## config.mk

```make
export PLATFORM = ihp-sg13g2
export DESIGN_NAME = vme_cmd_sequencer
export DESIGN_NICKNAME = d
export VERILOG_FILES = /design/src/rtl/vme_cmd_sequencer.sv
export SDC_FILE = /design/constraint.sdc
export NUM_CORES = 1
export LEC_CHECK = 0
export ABC_AREA = 1
export ABC_CLOCK_PERIOD_IN_PS = 1150
export BUFFER_PORTS_ARGS = -buffer_cell sg13g2_buf_2
export CAP_MARGIN = 20
export CORE_MARGIN = 20
export CORE_UTILIZATION = 46
export DETAILED_ROUTE_END_ITERATION = 12
export PLACE_DENSITY = 0.74
export SLEW_MARGIN = 20
export SYNTH_ARGS = -nofsm -noshare
export SYNTH_HDL_FRONTEND = slang
export SYNTH_SLANG_ARGS = --single-unit
```

## constraint.sdc

```tcl
create_clock -name clk -period 1.15 [get_ports clk]
set_clock_uncertainty 0.2 [all_clocks]
set_input_delay 0.0575 -clock clk [delete_from_list [all_inputs] [get_ports clk]]
set_output_delay 0.0575 -clock clk [all_outputs]
set_load 0.02 [all_outputs]
```

## src/rtl/vme_cmd_sequencer.sv

```systemverilog
// Single-command VME A24/D16 master: takes one command word, runs one bus cycle
// with a DTACK handshake, and returns read data plus status with a one-cycle pulse.
module vme_cmd_sequencer #(
  parameter int         ADDR_SETUP    = 2,
  parameter int         DTACK_TIMEOUT = 255,
  parameter int         REL_TIMEOUT   = 255,
  parameter logic [5:0] AM_CODE       = 6'h39
) (
  input  logic        clk,
  input  logic        rst_n,
  input  logic        start,
  input  logic [31:0] vme_cmd_reg,
  input  logic [31:0] vme_dat_reg_in,
  output logic        vme_cmd_rd,
  output logic        vme_dat_wr,
  output logic [31:0] vme_dat_reg_out,
  output logic [23:0] vme_addr,
  output logic [5:0]  vme_am,
  output logic        vme_as_n,
  output logic [1:0]  vme_ds_n,
  output logic        vme_write_n,
  output logic [15:0] vme_data_out,
  output logic        vme_data_oe,
  input  logic [15:0] vme_data_in,
  input  logic        vme_dtack_n,
  input  logic        vme_berr_n
);

  typedef enum logic [2:0] {
    S_IDLE,
    S_SETUP,
    S_STROBE,
    S_RELEASE,
    S_REPORT
  } state_t;

  localparam logic [15:0] L_AS_AT    = 16'(ADDR_SETUP - 1);
  localparam logic [15:0] L_DS_AT    = 16'(ADDR_SETUP);
  localparam logic [15:0] L_DT_LAST  = 16'(DTACK_TIMEOUT - 1);
  localparam logic [15:0] L_REL_LAST = 16'(REL_TIMEOUT - 1);

  state_t      r_state;
  state_t      w_state_nxt;
  logic [15:0] r_cnt;
  logic        r_dtack_s1, r_dtack_s2;
  logic        r_berr_s1, r_berr_s2;
  logic        r_is_read;
  logic        r_to, r_berr, r_ill;
  logic [15:0] r_res;

  logic w_valid_cmd;
  logic w_berr_hit;
  logic w_dtack_hit;
  logic w_dt_to;
  logic w_rel_ok;
  logic w_rel_to;
  logic w_unused_bits;

  assign w_valid_cmd   = vme_cmd_reg[25] | vme_cmd_reg[24];
  assign w_berr_hit    = ~r_berr_s2;
  assign w_dtack_hit   = ~r_dtack_s2;
  assign w_dt_to       = (r_cnt == L_DT_LAST);
  assign w_rel_ok      = r_dtack_s2 & r_berr_s2;
  assign w_rel_to      = (r_cnt == L_REL_LAST);
  assign w_unused_bits = &{1'b0, vme_cmd_reg[31:26], vme_dat_reg_in[31:16]};

  assign vme_cmd_rd = (r_state == S_IDLE);

  always_ff @(posedge clk or negedge rst_n) begin
    if (!rst_n) r_state <= S_IDLE;
    else        r_state <= w_state_nxt;
  end

  always_comb begin
    w_state_nxt = r_state;
    case (r_state)
      S_IDLE:    if (start) w_state_nxt = w_valid_cmd ? S_SETUP : S_REPORT;
      S_SETUP:   if (r_cnt == L_DS_AT) w_state_nxt = S_STROBE;
      S_STROBE:  if (w_berr_hit || w_dtack_hit || w_dt_to) w_state_nxt = S_RELEASE;
      S_RELEASE: if (w_rel_ok || w_rel_to) w_state_nxt = S_REPORT;
      S_REPORT:  w_state_nxt = S_IDLE;
      default:   w_state_nxt = S_IDLE;
    endcase
  end

  // Counter restarts from zero on every state change
  always_ff @(posedge clk or negedge rst_n) begin
    if (!rst_n) begin
      r_cnt <= '0;
    end else if (r_state == S_IDLE || w_state_nxt != r_state) begin
      r_cnt <= '0;
    end else begin
      r_cnt <= r_cnt + 16'd1;
    end
  end

  always_ff @(posedge clk or negedge rst_n) begin
    if (!rst_n) begin
      r_dtack_s1 <= 1'b1;
      r_dtack_s2 <= 1'b1;
      r_berr_s1  <= 1'b1;
      r_berr_s2  <= 1'b1;
    end else begin
      r_dtack_s1 <= vme_dtack_n;
      r_dtack_s2 <= r_dtack_s1;
      r_berr_s1  <= vme_berr_n;
      r_berr_s2  <= r_berr_s1;
    end
  end

  always_ff @(posedge clk or negedge rst_n) begin
    if (!rst_n) begin
      vme_dat_wr      <= 1'b0;
      vme_dat_reg_out <= '0;
      vme_addr        <= '0;
      vme_am          <= '0;
      vme_as_n        <= 1'b1;
      vme_ds_n        <= 2'b11;
      vme_write_n     <= 1'b1;
      vme_data_out    <= '0;
      vme_data_oe     <= 1'b0;
      r_is_read       <= 1'b0;
      r_to            <= 1'b0;
      r_berr          <= 1'b0;
      r_ill           <= 1'b0;
      r_res           <= '0;
    end else begin
      vme_dat_wr <= 1'b0;
      case (r_state)
        S_IDLE: begin
          if (start) begin
            r_to      <= 1'b0;
            r_berr    <= 1'b0;
            r_res     <= '0;
            r_ill     <= ~w_valid_cmd;
            r_is_read <= vme_cmd_reg[25];
            if (w_valid_cmd) begin
              vme_addr    <= vme_cmd_reg[23:0];
              vme_am      <= AM_CODE;
              // read wins when both direction bits are set
              vme_write_n <= vme_cmd_reg[25];
              vme_data_oe <= ~vme_cmd_reg[25];
              if (!vme_cmd_reg[25]) vme_data_out <= vme_dat_reg_in[15:0];
            end
          end
        end
        S_SETUP: begin
          if (r_cnt == L_AS_AT) vme_as_n <= 1'b0;
          if (w_state_nxt == S_STROBE) vme_ds_n <= 2'b00;
        end
        S_STROBE: begin
          if (w_state_nxt == S_RELEASE) begin
            vme_as_n    <= 1'b1;
            vme_ds_n    <= 2'b11;
            vme_data_oe <= 1'b0;
            vme_write_n <= 1'b1;
            if (w_berr_hit) begin
              r_berr <= 1'b1;
            end else if (w_dtack_hit) begin
              if (r_is_read) r_res <= vme_data_in;
            end else begin
              r_to <= 1'b1;
            end
          end
        end
        S_RELEASE: begin
          if (!w_rel_ok && w_rel_to) r_to <= 1'b1;
        end
        S_REPORT: begin
          vme_dat_wr      <= 1'b1;
          vme_dat_reg_out <= {13'd0, r_ill, r_berr, r_to, r_res};
        end
        default: ;
      endcase
    end
  end

endmodule

```

==> results of run 1 <==
==> state kept, by name (all words and copies together), names as in the netlist, 3 cells and up <==
signal and flops:
vme_addr 24, r_state 3, r_cnt 16, vme_data_out 16, vme_dat_reg_out 19, r_res 16
==> final cells by class <==
class	count	area, um2	area share
Sequential cell	108	5318	0.4242
Clock inverter	4	21.77	0.001737
Tie cell	15	108.9	0.008684
Multi-Input combinational cell	240	2667	0.2128
Timing Repair Buffer	331	3727	0.2973
Inverter	40	221.4	0.01766
Clock buffer	28	471.7	0.03763
==> per-layer routing <==
| layer | vias to the layer above | share of wire | GRT usage |
|---|---|---|---|
| Metal1 | 2115 | - | - |
| Metal2 | 1828 | 0.59 | 0.2402 |
| Metal4 | 0 | 0.036 | 0.0004416 |
| Metal5 | - | 0 | 0 |
| Metal3 | 104 | 0.38 | 0.1167 |
==> path summary, 6_finish.rpt <==
check                                from                  to  slack (ns)  cells past startpoint
min in group asynchronous           rst_n  vme_dat_reg_out[5]        0.15                      2
worst min-delay path            r_berr_s1           r_berr_s2      0.0002                      0
worst max-delay path            r_cnt[14]            r_cnt[3]       -0.23                     11
max in group asynchronous           rst_n         vme_addr[6]        0.22                      4
worst min register to register  r_berr_s1           r_berr_s2      0.0002                      0
worst max register to register  r_cnt[14]            r_cnt[3]       -0.23                     11
==> stage by stage <==
step                  util  power [uW]  TNS (ns)  worst slack [ns]  hold slack, ns
finish              0.7025       13360    -10.93           -0.2339       0.0001756
global route        0.7025       13920    -16.34           -0.3002        0.006625
CTS                 0.6981       13270    -8.374           -0.1660       0.0004659
detailed placement  0.5801       10580    -10.06           -0.2025        -0.02800
global placement    0.5801       10470    -7.982           -0.1679        -0.02781
floorplan                -        9095    -9.837           -0.2209        -0.09166
==> synthesized netlist by cell type (all sizes together), types with 5 or more instances <==
| master | count | area share |
|---|---|---|
| mux2 | 40 | 0.086 |
| o21ai | 37 | 0.040 |
| inv | 40 | 0.026 |
| a21oi | 9 | 0.011 |
| dfrbpq | 108 | 0.63 |
| nor2b | 6 | 0.0069 |
| nor3 | 5 | 0.0062 |
| nand2 | 56 | 0.053 |
| nand3 | 28 | 0.030 |
| nor2 | 35 | 0.039 |
| xnor2 | 6 | 0.010 |
| buf | 33 | 0.040 |
| nand2b | 6 | 0.0065 |
==> repair_timing <==
| action | in CTS | in global routing |
|---|---|---|
| hold buffers | 65 | 0 |
| gates resized for setup | 43 | 20 |
| endpoints found under the hold margin | 90 | 0 |
| pin swaps | 18 | 17 |
| endpoints found under the setup margin | 78 | 99 |
| setup buffers | 33 | 6 |
==> where the power goes <==
part | internal, uW | switching, uW
Sequential | 6750 | 400
Combinational | 2090 | 2040
Clock | 1170 | 917
Total | 10000 | 3360
==> cells by family after synthesis <==
| family | count (synthesis) | share of synthesized area |
|---|---|---|
| AO/OA/AOI/OAI | 48 | 0.05360 |
| XOR/XNOR | 10 | 0.01722 |
| buffers and inverters | 73 | 0.06588 |
| flip-flops | 108 | 0.6278 |
| multiplexers | 40 | 0.08611 |
| other | 1 | 0.0008611 |
| AND/OR/NAND/NOR | 142 | 0.1485 |
==> worst reg2reg max path, stage delays in order (launching register included) <==
cell,delay (ns)
dfrbpq_2,0.19
nor2_2,0.07
nand2_2,0.06
nor2_2,0.09
nand3_1,0.15
buf_1,0.11
nand2b_1,0.10
nand2_1,0.05
nor2_2,0.03
nand2_2,0.07
buf_8,0.10
nor2_2,0.03
==> qor.csv, run 1 <==
metric;value;unit
status;complete, but fails checks;
failing checks;max-fanout violations, negative setup slack;
Worst Hold Class;reg2reg;
nets@finish;838;
max-fanout violation count;1;
vias in the first global route;4255;
initial DRC count;205;
area of placed instances;10350;um2
Final Hold Viols;0;
Final setup viols;80;
Skew-Pair Late Insertion Delay;0.34;ns
Initial Utilization;0.4723;
commonest non-fill, non-tap cells in the layout;buf_2, buf_1, dfrbpq_1;
grt total ovfl;0;
Worst Tran Pin Value;0.2410;ns
unrepaired setup endpoints after global routing;true;
Metal4 WL;719;um
relative slew slack;0.9039;
CP Launch Type;flop;
core area;17840;um2
final WL;19880;um
CTS Buf Count;17;
first-pass GRT wire length;29850;um
largest net degree at the start of global routing;17;
Critical Path Max Stage Delay;0.19;ns
routability congestion estimate from global placement;0.5707;
CP top delay family;simple AND/OR/NAND/NOR gates;
share of layout cells above drive strength 1;0.3512;
Max-Cap Viols;0;
Arr. time, crit path;1.40;ns
DRC viols;0;
Metal3 WL post-DR;7462;um
synth unique cells;29;
Mean Syn Cell Area;19.97;um2
clock tree buffer depth;2;
Port Buffers;132;
1st-pass router iterations;6;
I/O Pins;170;
PD cells;1066;nW/um2
Post-Synthesis Cells;422;
antenna viol nets, final;0;
antenna violations before repair;0;
Worst setup EP type;flop;
via density per instance;5.283;
Reg clk slew, reported paths;0.04;ns
HPWL Detailed;13470;um
Tcrit/Tclk final;1.203;
Final Cell Area;12540;um2
leakage;0.4582;uW
Seq/Total Area, Yosys;0.6278;
CTS tree;done;
Vias;4047;
fmax;722.6;MHz
# H-tree levels;4;
Final Max Slew Viols;0;
synthesis-to-layout area growth;48.74;%
Cell Count, Final, Fillers Out;766;
Inst Count DP;638;
commonest register cell after synthesis;dfrbpq_1;
Die Ht;175.4;um
maximum VDD drop;9.153;mV
Post-Syn Area;8428;um2
DIE WIDTH;175.4;um
Tmin final;1.384;ns
number of synthesized register bits;108;
synth warn;1;
WL Metal2;11700;um
die footprint;30750;um2
critical path peak fanout;6;
Std-Cell Rows;35;
tap cells;0;
critical path's most frequent cell;nor2_2;
Fillers;730;
worst path cell trace;nor2_2 > nand2_2 > nor2_2 > nand3_1 > buf_1 > nand2b_1 > nand2_1 > nor2_2 > nand2_2 > buf_8 > nor2_2;
# diodes;0;
Tot GR Track Use;0.08555;
Buf/Inv on CP;2;
kind of critical path;reg2reg;
Sink Count;108;
leading cell type in the layout, fill and taps excluded;buf_2;
slack of the critical path;-0.2339;ns
Root Driver;buf_4;
Wirelength per Cell;25.95;um
CP max-delay cell;dfrbpq_2;
worst endpoint required time;1.17;ns
Note: power is estimated with default switching activity, not from simulation.
==> run 2: changes to the inputs <==
==> config.mk (replaced) <==
export PLATFORM = ihp-sg13g2
export DESIGN_NAME = vme_cmd_sequencer
export DESIGN_NICKNAME = d
export VERILOG_FILES = /design/src/rtl/vme_cmd_sequencer.sv
export SDC_FILE = /design/constraint.sdc
export NUM_CORES = 1
export LEC_CHECK = 0
export ABC_AREA = 0
export ABC_CLOCK_PERIOD_IN_PS = 1150
export CAP_MARGIN = 20
export CORE_MARGIN = 20
export CORE_UTILIZATION = 30
export DETAILED_ROUTE_END_ITERATION = 12
export DONT_BUFFER_PORTS = 1
export PLACE_DENSITY = 0.43
export SLEW_MARGIN = 20
export SYNTH_ARGS = -nofsm -noshare
export SYNTH_HDL_FRONTEND = slang
export SYNTH_SLANG_ARGS = --single-unit
==> run 2 against run 1 <==
Critical endpoint is now r_cnt[13]. First-iteration DRC count decreased by 44%. Combinational power decreased by 30%. Clock power increased by 60%. Sequential share of layout area increased by 3.0 points. Maximum frequency increased by 0.50%. Final cell count decreased by 29%. Die area increased by 39%. The flow finishes with violations (negative hold slack, max-fanout violations, negative setup slack). Non-clock buffer count decreased by 169. Count of clock-buffer cells in the layout unchanged. Critical path depth decreased by 4. Core utilization decreased by 27 points. Flip-flop and latch count unchanged.
==> qor.csv, run 2 <==
metric;value;unit
Reg clk slew, reported paths;0.03;ns
worst endpoint required time;1.13;ns
Tmin final;1.377;ns
# diodes;0;
CTS tree;done;
Final TNS setup;-8.468;ns
DRC viols;0;
core area;27070;um2
final WL;17050;um
antenna violations before repair;0;
status;complete, but fails checks;
max reg flops;24;
synth unique cells;32;
nets@finish;619;
synthesis-to-layout area growth;39.57;%
Final setup viols;94;
relative slew slack;0.8623;
unrepaired setup endpoints after global routing;true;
vias in the first global route;3480;
leading cell type in the layout, fill and taps excluded;dfrbpq_1;
slack of the critical path;-0.2270;ns
clock tree buffer depth;2;
Sink Count;108;
DIE WIDTH;206.9;um
largest area contributor in the netlist;dfrbpq_1;
fmax;726.2;MHz
Root Driver;buf_8;
die footprint;42820;um2
commonest non-fill, non-tap cells in the layout;dfrbpq_1, dlygate4sd3_1, buf_1;
commonest register cell after synthesis;dfrbpq_1;
Worst setup EP type;flop;
largest net degree at the start of global routing;109;
post-synth top area share;0.6330;
Std-Cell Rows;43;
HPWL Detailed;12230;um
grt total ovfl;0;
Seq/Total Area, Yosys;0.6330;
top post-synthesis cells by count;dfrbpq_1, mux2_1, nand2_1, buf_1, o21ai_1;
Port Buffers;0;
Final Max Slew Viols;0;
Skew-Pair Late Insertion Delay;0.30;ns
I/O Pins;170;
initial DRC count;114;
Worst Tran Pin Value;0.3454;ns
PD cells;1207;nW/um2
first-pass GRT wire length;25500;um
Initial Utilization;0.3088;
Die Ht;206.9;um
most frequent cell after synthesis;dfrbpq_1;
kind of critical path;reg2reg;
critical path peak fanout;8;
Post-Synthesis Cells;373;
max-fanout violation count;1;
Vias;3139;
Worst Hold Class;in2async;
tap cells;0;
Arr. time, crit path;1.36;ns
via density per instance;5.739;
share of layout cells above drive strength 1;0.2139;
# H-tree levels;4;
Mean Syn Cell Area;22.41;um2
Wirelength per Cell;31.17;um
CTS Buf Count;17;
synth warn;1;
Final Hold Viols;109;
failing checks;negative hold slack, max-fanout violations, negative setup slack;
Hold WS;-0.3400;ns
number of synthesized register bits;108;
1st-pass router iterations;4;
CTS Hold Buffers Added;64;
Post-Syn Area;8359;um2
routability congestion estimate from global placement;0.5713;
CP Launch Type;flop;
antenna viol nets, final;0;
leakage;1.073;uW
maximum VDD drop;20.76;mV
largest register by flop count;vme_addr;
Tcrit/Tclk final;1.197;
top flop regs;vme_addr x24, vme_dat_reg_out x19;
Tot GR Track Use;0.05409;
Max-Cap Viols;0;
top cells by area, synth;dfrbpq_1, mux2_1, nand2_1;
run 2: changes by cell type after synthesis, moves of 10 or more:
cell	previous run	this run
mux2_1	40	60
a21oi_2	2	12
inv_1	39	11
nand3_1	28	6
nor2_2	20	1
o21ai_1	37	24
run 2: cells by family (layout without fill, tap and decap cells):
kind of cell,after synthesis,in the layout,share of synthesized area
XOR/XNOR,15,15,0.02605
buffers and inverters,45,205,0.04862
multiplexers,60,60,0.1302
other,1,15,0.0008682
AND/OR/NAND/NOR,93,93,0.09703
flip-flops,108,108,0.6330
AO/OA/AOI/OAI,51,51,0.06425
run 2: metrics by stage:
stage	setup slack [ns]	util	total power [uW]	cell area, um2	cells
floorplan	-0.1806	-	9365	8655	387
global route	-0.3054	0.4309	14710	11670	547
finish	-0.2270	0.4309	14080	11670	547
global placement	-0.2587	0.3309	10020	8960	433
detailed placement	-0.2891	0.3309	10030	8960	433
CTS	-0.2467	0.4138	13860	11200	541
run 2: layout make-up:
| cell class | count | area, um2 |
|---|---|---|
| clock buffers | 28 | 829.2 |
| multi-input cells | 219 | 2783 |
| flip-flops and latches | 108 | 5300 |
| clock inverters | 4 | 21.77 |
| fillers | 1531 | 15410 |
| repair buffers | 162 | 2551 |
| tie cells | 15 | 108.9 |
| inverters | 11 | 72.58 |
run 2: what timing repair did:
| action | 4_1_cts | 5_1_grt |
|---|---|---|
| resized for setup | 29 | 43 |
| endpoints found under the hold margin | 176 | 108 |
| endpoints found under the setup margin | 76 | 102 |
| setup buffers | 18 | 9 |
| pin swaps | 15 | 31 |
run 2: path summary, 6_finish.rpt:
path / start / to / slack [ns] / cells after the start
hold / removal: rst_n / vme_addr[4] / -0.34 / 0
min in group clk: r_dtack_s1 / r_dtack_s2 / 0 / 0
max in group asynchronous: rst_n / vme_am[0] / 0.98 / 0
setup / recovery: r_cnt[11] / r_cnt[13] / -0.23 / 7
hold reg to reg: r_dtack_s1 / r_dtack_s2 / 0 / 0
setup reg to reg: r_cnt[11] / r_cnt[13] / -0.23 / 7
run 2: layer usage:
metal | routed length [um] | vias to the layer above | track usage
Metal1 | - | 1680 | -
Metal2 | 8838 | 1427 | 0.1269
Metal3 | 8070 | 32 | 0.09261
Metal4 | 142 | 0 | 0.0004198
Metal5 | 0 | - | 0
run 2: report_power, final:
part | internal [uW] | switching (uW)
logic | 1780 | 1100
clock network | 2200 | 1130
registers | 6790 | 1080
run 2: critical path: stages, from the launching register on:
cell and delay [ns]:
dfrbpq_2 0.18, or4_1 0.24, nor3_2 0.13, a21oi_2 0.09, o21ai_1 0.15, buf_2 0.13, buf_8 0.09, a21oi_2 0.05
